File: src/rtl/jvm_pkg.sv
// Shared opcode constants, FSM/ALU enums and decode helpers for the JVM execute stage.
package jvm_pkg;

  localparam logic [7:0] OP_NOP       = 8'h00;
  localparam logic [7:0] OP_ICONST_M1 = 8'h02;
  localparam logic [7:0] OP_ICONST_0  = 8'h03;
  localparam logic [7:0] OP_ICONST_1  = 8'h04;
  localparam logic [7:0] OP_ICONST_2  = 8'h05;
  localparam logic [7:0] OP_ICONST_3  = 8'h06;
  localparam logic [7:0] OP_ICONST_4  = 8'h07;
  localparam logic [7:0] OP_ICONST_5  = 8'h08;
  localparam logic [7:0] OP_BIPUSH    = 8'h10;
  localparam logic [7:0] OP_SIPUSH    = 8'h11;
  localparam logic [7:0] OP_POP       = 8'h57;
  localparam logic [7:0] OP_DUP       = 8'h59;
  localparam logic [7:0] OP_IADD      = 8'h60;
  localparam logic [7:0] OP_ISUB      = 8'h64;
  localparam logic [7:0] OP_IAND      = 8'h7E;
  localparam logic [7:0] OP_IOR       = 8'h80;
  localparam logic [7:0] OP_IXOR      = 8'h82;

  typedef enum logic [2:0] {
    IDLE, POP1, WAIT1, POP2, WAIT2, PUSH, WAITP, DONE
  } ctrl_state_t;

  typedef enum logic [2:0] {
    ALU_ADD, ALU_SUB, ALU_AND, ALU_OR, ALU_XOR
  } alu_op_t;

  // Which stack-transaction sequence an opcode needs.
  typedef enum logic [2:0] {
    CLS_NONE, CLS_PUSH, CLS_POP, CLS_DUP, CLS_BIN
  } op_class_t;

  function automatic op_class_t op_class(input logic [7:0] op);
    op_class_t cls;
    cls = CLS_NONE;
    case (op)
      OP_ICONST_M1, OP_ICONST_0, OP_ICONST_1, OP_ICONST_2,
      OP_ICONST_3, OP_ICONST_4, OP_ICONST_5,
      OP_BIPUSH, OP_SIPUSH:                       cls = CLS_PUSH;
      OP_POP:                                     cls = CLS_POP;
      OP_DUP:                                     cls = CLS_DUP;
      OP_IADD, OP_ISUB, OP_IAND, OP_IOR, OP_IXOR: cls = CLS_BIN;
      default:                                    cls = CLS_NONE;
    endcase
    return cls;
  endfunction

  function automatic alu_op_t alu_sel(input logic [7:0] op);
    alu_op_t sel;
    sel = ALU_ADD;
    case (op)
      OP_ISUB: sel = ALU_SUB;
      OP_IAND: sel = ALU_AND;
      OP_IOR:  sel = ALU_OR;
      OP_IXOR: sel = ALU_XOR;
      default: sel = ALU_ADD;
    endcase
    return sel;
  endfunction

  // Instruction length in bytes, i.e. how far the fetch unit advances the PC.
  function automatic logic [1:0] op_len(input logic [7:0] op);
    logic [1:0] len;
    len = 2'd1;
    case (op)
      OP_BIPUSH: len = 2'd2;
      OP_SIPUSH: len = 2'd3;
      default:   len = 2'd1;
    endcase
    return len;
  endfunction

endpackage

File: src/rtl/jvm_alu.sv
// Combinational integer ALU for the binary JVM ops; results wrap in two's complement.
module jvm_alu
  import jvm_pkg::*;
#(
  parameter int DATA_W = 32
) (
  input  logic [DATA_W-1:0] a,
  input  logic [DATA_W-1:0] b,
  input  alu_op_t           alu_op,
  output logic [DATA_W-1:0] result
);

  always_comb begin
    result = '0;
    case (alu_op)
      ALU_ADD: result = a + b;
      ALU_SUB: result = a - b;
      ALU_AND: result = a & b;
      ALU_OR:  result = a | b;
      ALU_XOR: result = a ^ b;
      default: result = '0;
    endcase
  end

endmodule

File: src/rtl/jvm_control.sv
// Execute-stage controller: decodes one opcode, sequences pops/pushes on the
// external operand stack through the stack32 handshake and reports op_done/offset.
module jvm_control
  import jvm_pkg::*;
#(
  parameter int DATA_W   = 32,
  parameter int OFFSET_W = 16
) (
  input  logic                clk,
  input  logic                rst_n,
  input  logic [7:0]          op_code,
  input  logic [7:0]          arg1,
  input  logic [7:0]          arg2,
  input  logic [DATA_W-1:0]   stackread,
  input  logic                stackdone,
  output logic [DATA_W-1:0]   stackwrite,
  output logic                stackpush,
  output logic                stacktrigger,
  output logic [OFFSET_W-1:0] offset,
  output logic                op_done
);

  ctrl_state_t       state, next_state;
  op_class_t         cls_reg;
  alu_op_t           alu_reg;
  logic [1:0]        len_reg;
  logic [1:0]        len_next;
  logic [DATA_W-1:0] b_reg;
  logic              dup_again;
  logic [7:0]        iconst_byte;
  logic [DATA_W-1:0] push_const;
  logic [DATA_W-1:0] alu_result;
  logic              trigger_next;

  // iconst_m1..iconst_5 are encoded as value + 3.
  assign iconst_byte = op_code - 8'd3;

  always_comb begin
    push_const = {{(DATA_W-8){iconst_byte[7]}}, iconst_byte};
    case (op_code)
      OP_BIPUSH: push_const = {{(DATA_W-8){arg1[7]}}, arg1};
      OP_SIPUSH: push_const = {{(DATA_W-16){arg1[7]}}, arg1, arg2};
      default:   push_const = {{(DATA_W-8){iconst_byte[7]}}, iconst_byte};
    endcase
  end

  // In WAIT2 stackread carries operand a (second pop); b is the former top of stack.
  jvm_alu #(.DATA_W(DATA_W)) u_alu (
    .a      (stackread),
    .b      (b_reg),
    .alu_op (alu_reg),
    .result (alu_result)
  );

  always_comb begin
    next_state = state;
    case (state)
      IDLE: begin
        case (op_class(op_code))
          CLS_PUSH:                  next_state = PUSH;
          CLS_POP, CLS_DUP, CLS_BIN: next_state = POP1;
          default:                   next_state = DONE;
        endcase
      end
      POP1:  next_state = WAIT1;
      WAIT1: begin
        if (stackdone) begin
          if (cls_reg == CLS_BIN)      next_state = POP2;
          else if (cls_reg == CLS_DUP) next_state = PUSH;
          else                         next_state = DONE;
        end
      end
      POP2:  next_state = WAIT2;
      WAIT2: if (stackdone) next_state = PUSH;
      PUSH:  next_state = WAITP;
      WAITP: begin
        if (stackdone) begin
          if (cls_reg == CLS_DUP && !dup_again) next_state = PUSH;
          else                                  next_state = DONE;
        end
      end
      DONE:    next_state = IDLE;
      default: next_state = IDLE;
    endcase
  end

  assign trigger_next = (next_state == POP1) || (next_state == POP2) || (next_state == PUSH);
  assign len_next     = (state == IDLE) ? op_len(op_code) : len_reg;

  // Handshake outputs are registered off next_state so they are glitch-free in the trigger cycle.
  always_ff @(posedge clk or negedge rst_n) begin
    if (!rst_n) begin
      state        <= IDLE;
      cls_reg      <= CLS_NONE;
      alu_reg      <= ALU_ADD;
      len_reg      <= 2'd1;
      b_reg        <= '0;
      dup_again    <= 1'b0;
      stackwrite   <= '0;
      stackpush    <= 1'b0;
      stacktrigger <= 1'b0;
      offset       <= '0;
      op_done      <= 1'b0;
    end else begin
      state        <= next_state;
      stacktrigger <= trigger_next;
      op_done      <= (next_state == DONE);
      if (trigger_next)
        stackpush <= (next_state == PUSH);
      if (next_state == DONE)
        offset <= OFFSET_W'(len_next);
      if (state == IDLE) begin
        cls_reg   <= op_class(op_code);
        alu_reg   <= alu_sel(op_code);
        len_reg   <= op_len(op_code);
        dup_again <= 1'b0;
        if (next_state == PUSH)
          stackwrite <= push_const;
      end
      if (state == WAIT1 && stackdone) begin
        b_reg <= stackread;
        if (cls_reg == CLS_DUP)
          stackwrite <= stackread;
      end
      if (state == WAIT2 && stackdone)
        stackwrite <= alu_result;
      if (state == WAITP && next_state == PUSH)
        dup_again <= 1'b1;
    end
  end

endmodule

File: config.mk
export PLATFORM = asap7
export DESIGN_NAME = jvm_control
export DESIGN_NICKNAME = d
export VERILOG_FILES = /design/src/rtl/jvm_pkg.sv /design/src/rtl/jvm_alu.sv /design/src/rtl/jvm_control.sv
export SDC_FILE = /design/constraint.sdc
export NUM_CORES = 1
export LEC_CHECK = 0
export BUFFER_PORTS_ARGS = -buffer_cell BUFx2_ASAP7_75t_R
export CORE_MARGIN = 0.5
export CORE_UTILIZATION = 55
export CORNER = WC
export CTS_CLUSTER_SIZE = 30
export DETAILED_ROUTE_END_ITERATION = 8
export PLACE_DENSITY = 0.8
export SYNTH_ARGS = -nofsm -noshare
export SYNTH_HDL_FRONTEND = slang
export SYNTH_HIERARCHICAL = 1
export SYNTH_MINIMUM_KEEP_SIZE = 0
export SYNTH_SLANG_ARGS = --single-unit
File: constraint.sdc
# times in ps, capacitances in fF
create_clock -name clk -period 2140 [get_ports clk]
set_input_delay 107 -clock clk [delete_from_list [all_inputs] [get_ports clk]]
set_output_delay 107 -clock clk [all_outputs]
set_load 2 [all_outputs]
Word level (Yosys, flattened, before mapping)
Index checks and enable logic that the tools add are counted.
- flip-flop bits (word level): 81
- bits of input ports: 59
- output and inout bits: 51
- logic and storage cells: 89
- add/subtract/negate cells: 3
- equality and inequality tests: 37
- mux-type cells: 22
- bitwise logic cells: 3
- reduce and logical (&&, ||, !) cells: 13
- operators with widths (cell ; number):
    $mux W32 ; 5
    $pmux W32 S5 ; 1
    $pmux W32 S2 ; 1
    $eq A8 B7 Y1 const B ; 5
    $add A32 B32 Y32 ; 1
    $and A32 B32 Y32 ; 1
    $eq A8 B3 Y1 const B ; 4
    $or A32 B32 Y32 ; 1
    $sub A32 B32 Y32 ; 1
    $xor A32 B32 Y32 ; 1
    $eq A3 B3 Y1 const B ; 9
    $eq A3 B2 Y1 const B ; 8
    $pmux W3 S4 ; 2
    $pmux W3 S8 ; 1
    $eq A8 B2 Y1 const B ; 2
    $eq A8 B5 Y1 const B ; 2
    $eq A8 B8 Y1 const B ; 2
    $mux W3 ; 5
    $eq A3 B1 Y1 const B ; 4
    $reduce_or A9 Y1 ; 1
    $eq A8 B4 Y1 const B ; 1
    $sub A8 B2 Y8 const B ; 1
    $logic_not A3 Y1 ; 2
    $mux W2 ; 3
    9 further kinds ; 14

Logic depth before layout (Yosys ltp)
Gate-level depths: netlist of the first run.
- depth after elaboration: 14
- mapped depth: 17
- depth with buffers taken out: 16

Cells and area by module
The synthesis of the first run kept the hierarchy.
- modules (own cells, without submodules) (module ; times used ; cells an instance ; area each (um^2) ; seq. area each (um^2)):
    jvm_alu ; 1 ; 647 ; 74.577 ; 0.000
    jvm_control ; 1 ; 514 ; 71.223 ; 30.705

Worst setup path after synthesis of the first run
Ideal clock, no wire load.
- path type: reg-to-reg
- from: reg b_reg[16]
- to: reg stackwrite[30]
- setup time: 34.0 ps
- data arrival time: 745.2 ps
- required time: 2106.0 ps
- slack: 1360.7 ps
- cell stages (with the launch flop): 16
- path buffers: 2
- clock period less this slack: 779.3 ps
- cells stage by stage: DFFASRHQNx1 INVx1 BUFx6f OR5x2 OR4x1 OR5x1 BUFx6f OA21x2 XNOR2x1 AND2x2 AND2x2 AO221x1 OR2x2 OA21x2 NAND2x2 OA22x2
- cells in the longest elaborated chain, start to end: 3
- elaborated cells between the ends (all ways): 4
- those cells by class: 2 x add/sub; 2 x mux
- RTL lines (what ; RTL line ; RTL):
    start: declaration ; jvm_control.sv:28 ; logic [DATA_W-1:0] b_reg;
    start signal: assignment ; jvm_control.sv:121 ; b_reg <= stackread;
    $sub A32 B32 Y32 or $add A32 B32 Y32 (tied branches) ; jvm_alu.sv:17, jvm_alu.sv:16 ;
    $pmux W32 S5 (*) ; jvm_alu.sv:15 ; case (alu_op)
    named net alu_result[30] ; jvm_control.sv:32 ; logic [DATA_W-1:0] alu_result;
    $mux W32 (*) ; jvm_control.sv:125 ; if (state == WAIT2 && stackdone)
    end signal: assignment ; jvm_control.sv:118 ; stackwrite <= push_const;
    end signal: assignment ; jvm_control.sv:123 ; stackwrite <= stackread;
    end signal: assignment ; jvm_control.sv:126 ; stackwrite <= alu_result;
    end: declaration ; jvm_control.sv:16 ; output logic [DATA_W-1:0] stackwrite,
The timed path passes the listed nets; every way through them passes the cells marked *.
A chain may end at the register's enable or synchronous reset.

Final worst setup path of the first run
- from: reg alu_reg[1]
- to: reg stackwrite[31]
- cells in the longest elaborated chain, start to end: 3
- elaborated cells between the ends (all ways): 7
- those cells by class: 4 x eq/ne; 2 x mux; 1 x reduce/logical
- RTL lines (what ; RTL line ; RTL):
    start: declaration ; jvm_control.sv:25 ; alu_op_t alu_reg;
    start signal: assignment ; jvm_control.sv:114 ; alu_reg <= alu_sel(op_code);
    $eq A3 B3 Y1, or another cell as far along ; jvm_alu.sv:15 ;
    $pmux W32 S5 (*) ; jvm_alu.sv:15 ;
    named net alu_result[31] ; jvm_control.sv:32 ;
    $mux W32 (*) ; jvm_control.sv:125 ;
Marked as above.

==> results of run 1 <==
## worst max-delay path, cell delays in order, from the launching register on
cell         delay [ps]
DFFASRHQNx1         108
INVx1                21
BUFx2                82
NOR2x1              114
BUFx2               116
NAND2x1              35
BUFx2               112
OA31x2               88
XNOR2x2              69
OA211x2              53
AO21x1               41
OR2x2                39
AOI221x1             38
OA211x2              57
XNOR2x1              33
AO21x1               31
OA22x2               34
## cell usage in the layout, fill, tap and decap left out, types with 14 or more instances in the layout
cell and instances:
AO21x1 124, INVx1 111, BUFx2 106, AND2x2 86
DFFASRHQNx1 81, TIEHIx1 81, XNOR2x2 79, MAJx2 52
OA211x2 42, AO221x1 38, XOR2x2 36, NAND2x1 35
OA21x2 34, NOR2x1 32, OR3x1 30, AND3x1 29
OR2x2 27, AOI21x1 22, AO32x1 21, OR4x1 20
OA22x2 20, OAI21x1 18, AND4x1 16, TIELOx1 14
## cells by family (layout without fill, tap and decap cells)
group,after synthesis,count (layout),share of synthesized area
buffers and inverters,214,238,0.09120
and+or+nand+nor,315,315,0.2065
xor gates and xnor gates,122,122,0.1349
AOI/OAI and AO/OA,374,374,0.3080
DFF,81,81,0.2106
adders and majority gates,53,53,0.04820
other,2,95,0.0006000
## worst max-delay path by stage
stage	endpoint	start	slack, ps
2_1_floorplan	stackwrite[30]$_DFF_PN0_	b_reg[16]$_DFFE_PN0P_	1361
3_3_place_gp	stackwrite[31]$_DFF_PN0_	alu_reg[1]$_DFFE_PN0P_	1074
3_5_place_dp	stackwrite[31]$_DFF_PN0_	alu_reg[1]$_DFFE_PN0P_	1059
4_1_cts	stackwrite[31]$_DFF_PN0_	alu_reg[1]$_DFFE_PN0P_	1056
5_1_grt	stackwrite[31]$_DFF_PN0_	alu_reg[1]$_DFFE_PN0P_	1005
6_report	stackwrite[31]$_DFF_PN0_	alu_reg[1]$_DFFE_PN0P_	1027
## per-layer routing
layer / GRT usage / vias to the layer above
M6: 0 / 0
M1: - / 4280
M2: 0.3262 / 6512
M4: 0.03311 / 120
M7: 0 / -
M5: 0.02746 / 2
M3: 0.3077 / 943
## area by class of cell
cell class,instances,area [um^2],area share
clock buffers,9,0.9185,0.005917
clock inverters,7,1.341,0.008640
inverters,115,5.088,0.03278
multi-input cells,864,101.7,0.6551
flip-flops and latches,81,30.71,0.1978
well taps,120,3.499,0.02254
tie cells,95,4.155,0.02677
repair buffers,107,7.829,0.05043
## through the flow
| stage | hold slack (ps) | setup WS [ps] | total power, mW |
|---|---|---|---|
| final | 30.62 | 1027 | 0.4990 |
| after global routing | 35.72 | 1005 | 0.5151 |
| after CTS | 41.49 | 1056 | 0.4943 |
| after detailed placement | 84.01 | 1059 | 0.4710 |
| after global placement | 81.38 | 1074 | 0.4685 |
| after floorplan | 64.16 | 1361 | 0.4270 |
## power groups by stage
stage	logic, mW	registers [mW]	clock network, mW
3_3_place_gp	0.402	0.0664	0
3_5_place_dp	0.404	0.0668	0
5_1_grt	0.424	0.0666	0.0244
6_report	0.410	0.0657	0.0232
2_1_floorplan	0.363	0.0642	0
4_1_cts	0.405	0.0657	0.0232
==> results.tsv, run 1 <==
metric	value	unit
cts_buffer_depth	2	
p_leak	1495	nW
fill_cells	1397	
finalHoldViolations	0	
cts.clk_slew.worst_paths	49	ps
finalCriticalPeriod	1113	ps
io_buffers	95	
status	finished, final reports clean	
ys.warnings.count	33	
syn_area	145.8	um^2
instances_no_fill	1398	
tightest_slew	242.7	ps
post-route-cell-area	155.2	um^2
syn_avg_cell_area	0.1256	um^2
numCtsBuffers	9	
cts_tree	done	
r2r_end	stackwrite[31]$_DFF_PN0_	
worstPathArrival	1188	ps
cts_resized	0	
nets	1333	
relSlewSlack	0.2415	
p_switching	219.8	uW
skew	9.765	ps
cp.required	2216	ps
cp-start-kind	register	
hold_path_class	in2async	
worstRegToRegCells	16	
drt-total-wl	3598	um
synth.most_common_cell	AO21x1	
reg2reg_from	alu_reg[1]$_DFFE_PN0P_	
core-area	262.4	um^2
wl_per_cell	2.574	um
vias	11860	
maxSlewViolCount	0	
cts_setup_buffers	0	
cts-root-buf	BUFx4	
die_w	17.28	um
max_freq	0.8986	GHz
ys_top_cells_by_area	DFFASRHQNx1 21%, XNOR2x2 8.7%, AO21x1 7.4%	
setup_tns	0	ps
start_util	0.5556	
yosysSeqAreaShare	0.2106	
synth.largest_area_cell	DFFASRHQNx1	
grt_pass1_vias	10540	
critPathKind	reg2reg	
grt_max_degree	57	
synthArstFlopShare	1.000	
power.density	3214	nW/um^2
clock_latency	102	ps
synth_cell_type_count	56	
cts_hold_buffers	0	
n_antenna_cell	0	
fp.dieArea	298.6	um^2
h-tree-depth	3	
seq_power_share	0.132	
grt_pass1_wl	5515	um
synth_top_area_frac	0.2106	
cap_viol_max_count	0	
drive_gt1_frac	0.4264	
p_clk_frac	0.047	
dr.pass1.iters	4	
via_per_inst	8.481	
dp_hpwl	2698	um
postRouteAntennaNets	0	
comb_power_share	0.822	
final_util	0.5916	
vdd_ir_drop_max	0.001499	V
synth_common_cells	124 x AO21x1, 112 x INVx1, 86 x AND2x2, 81 x DFFASRHQNx1, 79 x XNOR2x2	
syn_inst	1161	
p_sw_frac	0.4405	
route.detailed.drc	0	
pin_count	110	
m4_length	429	um
wl_m2	1188	um
dp_cells	1382	
synth_ff_type	DFFASRHQNx1	
die_h	17.28	um
ff2ff_setup_slack	1027	ps
rsz0062_at_grt	no	
cp_max_fo	31	
route.m3.wl	1883	um
p_int	277.7	uW
cts.sinks	81	
first_iter_violations	271	
track_usage	0.1431	
gp_congestion	0.6421	
grt_overflow	0	
endpoint_kind	register	
setup-violations-final	0	
fin_crit_sh	0.5200	
rows	60	
synth_seq_cells	81	
areaGrowthSynthToFinish	6.480	%
placed_cell_area	153.0	um^2
No activity file was read; power rests on OpenSTA's default activity.
==> run 2, diff against run 1 <==
--- a/config.mk
+++ b/config.mk
@@ -11,7 +11,7 @@
 export CORNER = WC
 export CTS_CLUSTER_SIZE = 30
 export DETAILED_ROUTE_END_ITERATION = 8
-export PLACE_DENSITY = 0.8
+export PLACE_DENSITY = 0.83
 export SYNTH_ARGS = -nofsm -noshare
 export SYNTH_HDL_FRONTEND = slang
 export SYNTH_HIERARCHICAL = 1
==> constraint.sdc (replaced) <==
# times in ps, capacitances in fF
create_clock -name clk -period 900 [get_ports clk]
set_input_delay 45 -clock clk [delete_from_list [all_inputs] [get_ports clk]]
set_output_delay 45 -clock clk [all_outputs]
set_load 2 [all_outputs]
==> results.tsv, run 2 (synthesis gave the netlist of run 1 again) <==
metric	value	unit	change
status	finished, final reports clean		
endpoint_kind	register		
track_usage	0.1458		+0.002723
grt_max_degree	38		-33%
tightest_slew	245.9	ps	+3.221 ps
setup-violations-final	0		unchanged
cap_viol_max_count	0		unchanged
wl_m2	1198	um	+0.84%
grt_pass1_wl	5593	um	+1.4%
final_cell_mix	133 x BUFx2, 124 x AO21x1, 111 x INVx1, 86 x AND2x2		
power	1.202	mW	+140%
via_per_inst	8.502		+0.24%
placed_cell_area	154.1	um^2	+0.72%
p_int	671.6	uW	+140%
finalHoldViolations	0		unchanged
drt-total-wl	3693	um	+2.6%
finalCriticalPeriod	864.9	ps	-248.0 ps
nets	1362		+2.2%
wl_per_cell	2.588	um	+0.55%
post-place-ws	52.13	ps	-1007 ps
die_h	17.28	um	unchanged
cp_max_fo	23		-26%
rsz0062_at_grt	no		
startpoint	alu_reg[1]$_DFFE_PN0P_		
start_util	0.5556		unchanged
setup_tns	0	ps	unchanged
clock_latency	101	ps	about the same
final_common_cell	BUFx2		
postRouteAntennaNets	0		unchanged
cts_resized	0		unchanged
timing.hold.ws	4.003	ps	-26.62 ps
p_clk_frac	0.050		+0.003
fin_crit_sh	0.9610		+0.4409
m4_length	444	um	+3.5%
hold_path_class	in2reg		
post-route-cell-area	157.3	um^2	+1.3%
worstPathArrival	938	ps	-250 ps
dp_hpwl	2789	um	+3.4%
grt_overflow	0		unchanged
critPathKind	reg2reg		
vias	12130		+2.3%
cts.clk_slew.worst_paths	47	ps	-2 ps
core-area	262.4	um^2	unchanged
h-tree-depth	3		unchanged
rows	60		unchanged
drive_gt1_frac	0.4392		+0.01273
vdd_ir_drop_max	0.004257	V	+180%
relSlewSlack	0.2314		-0.01007
instances_no_fill	1427		+2.1%
fill_cells	1345		-3.7%
cts_tree	done		
gp_congestion	0.6144		-4.3%
route.m3.wl	1930	um	+2.5%
route.detailed.drc	0		unchanged
p_switching	528.8	uW	+140%
dr.pass1.iters	5		+1
cp.required	973	ps	-1242 ps
fp.dieArea	298.6	um^2	unchanged
die_w	17.28	um	unchanged
p_sw_frac	0.4400		-0.0005125
power.density	7643	nW/um^2	+140%
max_freq	1.156	GHz	+29%
numCtsBuffers	9		unchanged
io_buffers	95		unchanged
cts.sinks	81		unchanged
fin_ws	35.14	ps	-992.0 ps
areaGrowthSynthToFinish	7.860	%	
cp-start-kind	register		
cts_buffer_depth	2		unchanged
maxSlewViolCount	0		unchanged
n_antenna_cell	0		unchanged
cts-root-buf	BUFx4		
final_util	0.5992		+0.007666
pin_count	110		unchanged
reg2reg_from	alu_reg[1]$_DFFE_PN0P_		
p_leak	1533	nW	+2.6%
seq_power_share	0.129		-0.003
skew	8.113	ps	-1.652 ps
dp_cells	1396		+1.0%
holdCritStartpoint	stackread[30]		
first_iter_violations	400		+48%
grt_pass1_vias	10660		+1.1%
comb_power_share	0.821		about the same
[run 2: layout make-up]
| class | instances | area, um^2 | share of cell area |
|---|---|---|---|
| flip-flops and latches | 81 | 30.71 | 0.1953 |
| inverters | 115 | 5.088 | 0.03236 |
| multi-input cells | 864 | 101.7 | 0.6468 |
| clock buffers | 11 | 1.298 | 0.008251 |
| tie cells | 95 | 4.155 | 0.02642 |
| well taps | 120 | 3.499 | 0.02225 |
| clock inverters | 5 | 0.7727 | 0.004914 |
| repair buffers | 136 | 10.03 | 0.06379 |
[run 2: layer usage]
layer,global-route usage,vias to the layer above,part of all wire
M1,-,4337,-
M2,0.3312,6575,0.32
M3,0.3161,1062,0.52
M4,0.02868,144,0.12
M5,0.03096,7,0.031
M6,0,7,0
M7,0,-,0.0016
[run 2: worst max-delay path, cell delays in order (launching register included)]
cell,delay (ps)
DFFASRHQNx1,105
INVx1,29
BUFx2,86
OR2x2,102
OA22x2,55
XNOR2x2,65
AO22x1,42
AO22x1,55
AO211x2,47
AO21x1,47
AOI221x1,45
OA211x2,58
XNOR2x1,33
AO21x1,30
OA22x2,33
[run 2: repair_timing]
item / in CTS / in global routing
hold buffers: 11 / 4
setup endpoints to repair: 0 / 0
setup buffers: 0 / 0
endpoints found under the hold margin: 52 / 4
[run 2: final timing paths]
check	to	cells past startpoint	slack [ps]
worst max register to register	stackwrite[31]$_DFF_PN0_	14	35
worst min register to register	offset[0]$_DFFE_PN0P_	1	82
min in group asynchronous	stackwrite[30]$_DFF_PN0_	4	19
worst max-delay path	stackwrite[31]$_DFF_PN0_	14	35
max in group asynchronous	stackwrite[10]$_DFF_PN0_	5	690
worst min-delay path	b_reg[30]$_DFFE_PN0P_	3	4
[run 2: power by group through the flow]
stage / Combinational, mW / Clock [mW] / Sequential, mW
floorplan: 0.861 / 0 / 0.152
global placement: 0.961 / 0 / 0.158
detailed placement: 0.968 / 0 / 0.158
CTS: 0.972 / 0.0595 / 0.156
global route: 1.02 / 0.0621 / 0.158
finish: 0.987 / 0.0596 / 0.156
==> run 3, diff against run 2 <==
--- a/config.mk
+++ b/config.mk
@@ -14,6 +14,4 @@
 export PLACE_DENSITY = 0.83
 export SYNTH_ARGS = -nofsm -noshare
 export SYNTH_HDL_FRONTEND = slang
-export SYNTH_HIERARCHICAL = 1
-export SYNTH_MINIMUM_KEEP_SIZE = 0
 export SYNTH_SLANG_ARGS = --single-unit
==> results.tsv, run 3 <==
metric	value	unit	change
cts_tree	done		
cts_resized	0		unchanged
max_stage_delay	144	ps	+39 ps
via_per_inst	8.626		+1.5%
synth_common_cells	137 x AO21x1, 97 x INVx1, 89 x BUFx2, 86 x AND2x2, 81 x DFFASRHQNx1		
endpoint_kind	register		
drive_gt1_frac	0.4261		-0.01306
dp_cells	1366		-2.1%
fin_ws	43.49	ps	+8.351 ps
timing.hold.ws	-0.9633	ps	-4.966 ps
clock_latency	101	ps	about the same
grt_pass1_vias	10580		-0.69%
cts_buffer_depth	2		unchanged
pin_count	110		unchanged
post-place-ws	61.79	ps	+9.662 ps
p_clk_frac	0.051		about the same
tightest_slew	263.7	ps	+17.79 ps
die_w	17.08	um	-1.2%
grt_max_degree	54		+42%
setup-violations-final	0		unchanged
vdd_ir_drop_max	0.003693	V	-13%
final_cell_mix	137 x AO21x1, 130 x BUFx2, 96 x INVx1, 86 x AND2x2		
setup_tns	0	ps	unchanged
final_common_cell	AO21x1		
cp_common_cell	AO221x1		
status	finished, violations left		
maxSlewViolCount	0		unchanged
comb_power_share	0.783		-0.038
cp.required	963	ps	-10 ps
syn_area	142.1	um^2	-2.5%
power.density	7546	nW/um^2	-1.3%
cts.clk_slew.worst_paths	47	ps	about the same
fp.dieArea	291.6	um^2	-2.4%
nets	1334		-2.1%
areaGrowthSynthToFinish	7.991	%	
finalCriticalPeriod	856.5	ps	-8.351 ps
first_iter_violations	374		-6.5%
core-area	254.6	um^2	-3.0%
placed_cell_area	150.0	um^2	-2.7%
ys.warnings.count	1		-97%
synthArstFlopShare	1.000		unchanged
vias	12050		-0.67%
worstPathArrival	920	ps	-19 ps
p_leak	1514	nW	-1.3%
syn_avg_cell_area	0.1246	um^2	-0.80%
critPathKind	reg2reg		
path_cells	AND2x4 -> AO31x2 -> NOR2x1 -> FAx1 -> OR3x1 -> AND2x2 -> AO32x1 -> AO21x1 -> AO221x1 -> AO21x2 -> AO221x1 -> OA21x2 -> OA31x2 -> OAI22x1		
ys_top_cells_by_area	DFFASRHQNx1 22%, AO21x1 8.4%, XNOR2x2 7.3%		
synth_seq_cells	81		unchanged
grt_pass1_wl	5557	um	-0.64%
p_sw_frac	0.4316		-0.008414
synth_cell_type_count	50		-11%
postRouteAntennaNets	0		unchanged
cp_num_buf_inv	0		-2
cts-root-buf	BUFx4		
cp_max_fo	15		-35%
fin_crit_sh	0.9517		-0.009279
failed_checks	negative hold slack		
p_switching	499.8	uW	-5.5%
route.detailed.drc	0		unchanged
p_int	656.9	uW	-2.2%
n_antenna_cell	0		unchanged
hold_path_class	in2async		
cts_hold_buffers	14		+3
skew	8.324	ps	+0.2103 ps
relSlewSlack	0.1758		-0.05561
max_freq	1.168	GHz	+0.97%
seq_power_share	0.166		+0.037
r2r_end	stackwrite[30]$_DFF_PN0_		
cp-start-kind	register		
wl_per_cell	2.624	um	+1.4%
cap_viol_max_count	0		unchanged
gp_congestion	0.6375		+3.8%
synth.most_common_cell	AO21x1		
crit_family	compound AO/OA/AOI/OAI gates		
cts_setup_buffers	0		unchanged
instances_no_fill	1397		-2.1%
synth_top_area_frac	0.2160		+0.005422
rsz0062_at_grt	no		
cts.sinks	81		unchanged
final_util	0.6028		+0.003618
h-tree-depth	3		unchanged
ff2ff_setup_slack	43	ps	+8 ps
yosysSeqAreaShare	0.2160		+0.005422
dr.pass1.iters	4		-1
track_usage	0.1519		+0.006046
numCtsBuffers	9		unchanged
start_util	0.5582		+0.002677
finalHoldViolations	2		+2
rows	59		-1.7%
slowest_stage	DFFASRHQNx1		
power	1.158	mW	-3.6%
worstRegToRegCells	14		unchanged
synth_ff_type	DFFASRHQNx1		
die_h	17.08	um	-1.2%
drt-total-wl	3666	um	-0.73%
grt_overflow	0		unchanged
synth.largest_area_cell	DFFASRHQNx1		
fill_cells	1327		-1.3%
post-route-cell-area	153.5	um^2	-2.4%
reg2reg_from	alu_reg[1]$_DFFE_PN0P_		
syn_inst	1141		-1.7%
dp_hpwl	2764	um	-0.87%
io_buffers	95		unchanged
## run 3: layout make-up
cell class                      instances  area (um^2)  area share
Timing Repair Buffer                  136        10.02     0.06525
Sequential cell                        81        30.71      0.2000
Clock buffer                           11        1.298    0.008454
Tap cell                              118        3.441     0.02242
Clock inverter                          5        1.137    0.007409
Inverter                               97        4.257     0.02774
Tie cell                               95        4.155     0.02707
Multi-Input combinational cell        854        98.49      0.6416
## run 3: cell families (layout without fill, tap and decap cells)
| group | Yosys count | after routing | share of synthesized area |
|---|---|---|---|
| adders and majority gates | 50 | 50 | 0.04667 |
| and+or+nand+nor | 324 | 324 | 0.2160 |
| buffers and inverters | 204 | 249 | 0.09047 |
| xor gates and xnor gates | 106 | 106 | 0.1201 |
| other | 2 | 95 | 0.0006154 |
| DFF | 81 | 81 | 0.2160 |
| AOI/OAI and AO/OA | 374 | 374 | 0.3101 |
## run 3: power groups by stage
stage | Combinational, mW | Clock (mW) | Sequential (mW)
final | 0.907 | 0.0589 | 0.192
after global routing | 0.936 | 0.0615 | 0.195
after CTS | 0.895 | 0.0588 | 0.191
after detailed placement | 0.891 | 0 | 0.194
after global placement | 0.881 | 0 | 0.193
after floorplan | 0.817 | 0 | 0.168
## run 3: metal layers
metal / up-vias / wire length (um) / share of wire / global-route usage
M6: 0 / 0 / 0 / 0
M3: 1199 / 1914 / 0.52 / 0.3291
M7: - / 0 / 0 / 0
M4: 153 / 511 / 0.14 / 0.02991
M5: 0 / 143 / 0.039 / 0.03922
M1: 4276 / - / - / -
M2: 6423 / 1097 / 0.30 / 0.3379
## run 3: worst max path at each step
stage	from	to	slack, ps	cells past startpoint
after global routing	alu_reg[1]$_DFFE_PN0P_	stackwrite[22]$_DFF_PN0_	23	14
after detailed placement	alu_reg[1]$_DFFE_PN0P_	stackwrite[22]$_DFF_PN0_	62	14
after global placement	alu_reg[1]$_DFFE_PN0P_	stackwrite[22]$_DFF_PN0_	74	14
final	alu_reg[1]$_DFFE_PN0P_	stackwrite[30]$_DFF_PN0_	43	14
after CTS	alu_reg[1]$_DFFE_PN0P_	stackwrite[30]$_DFF_PN0_	56	14
after floorplan	alu_reg[1]$_DFFE_PN0P_	stackwrite[22]$_DFF_PN0_	55	17
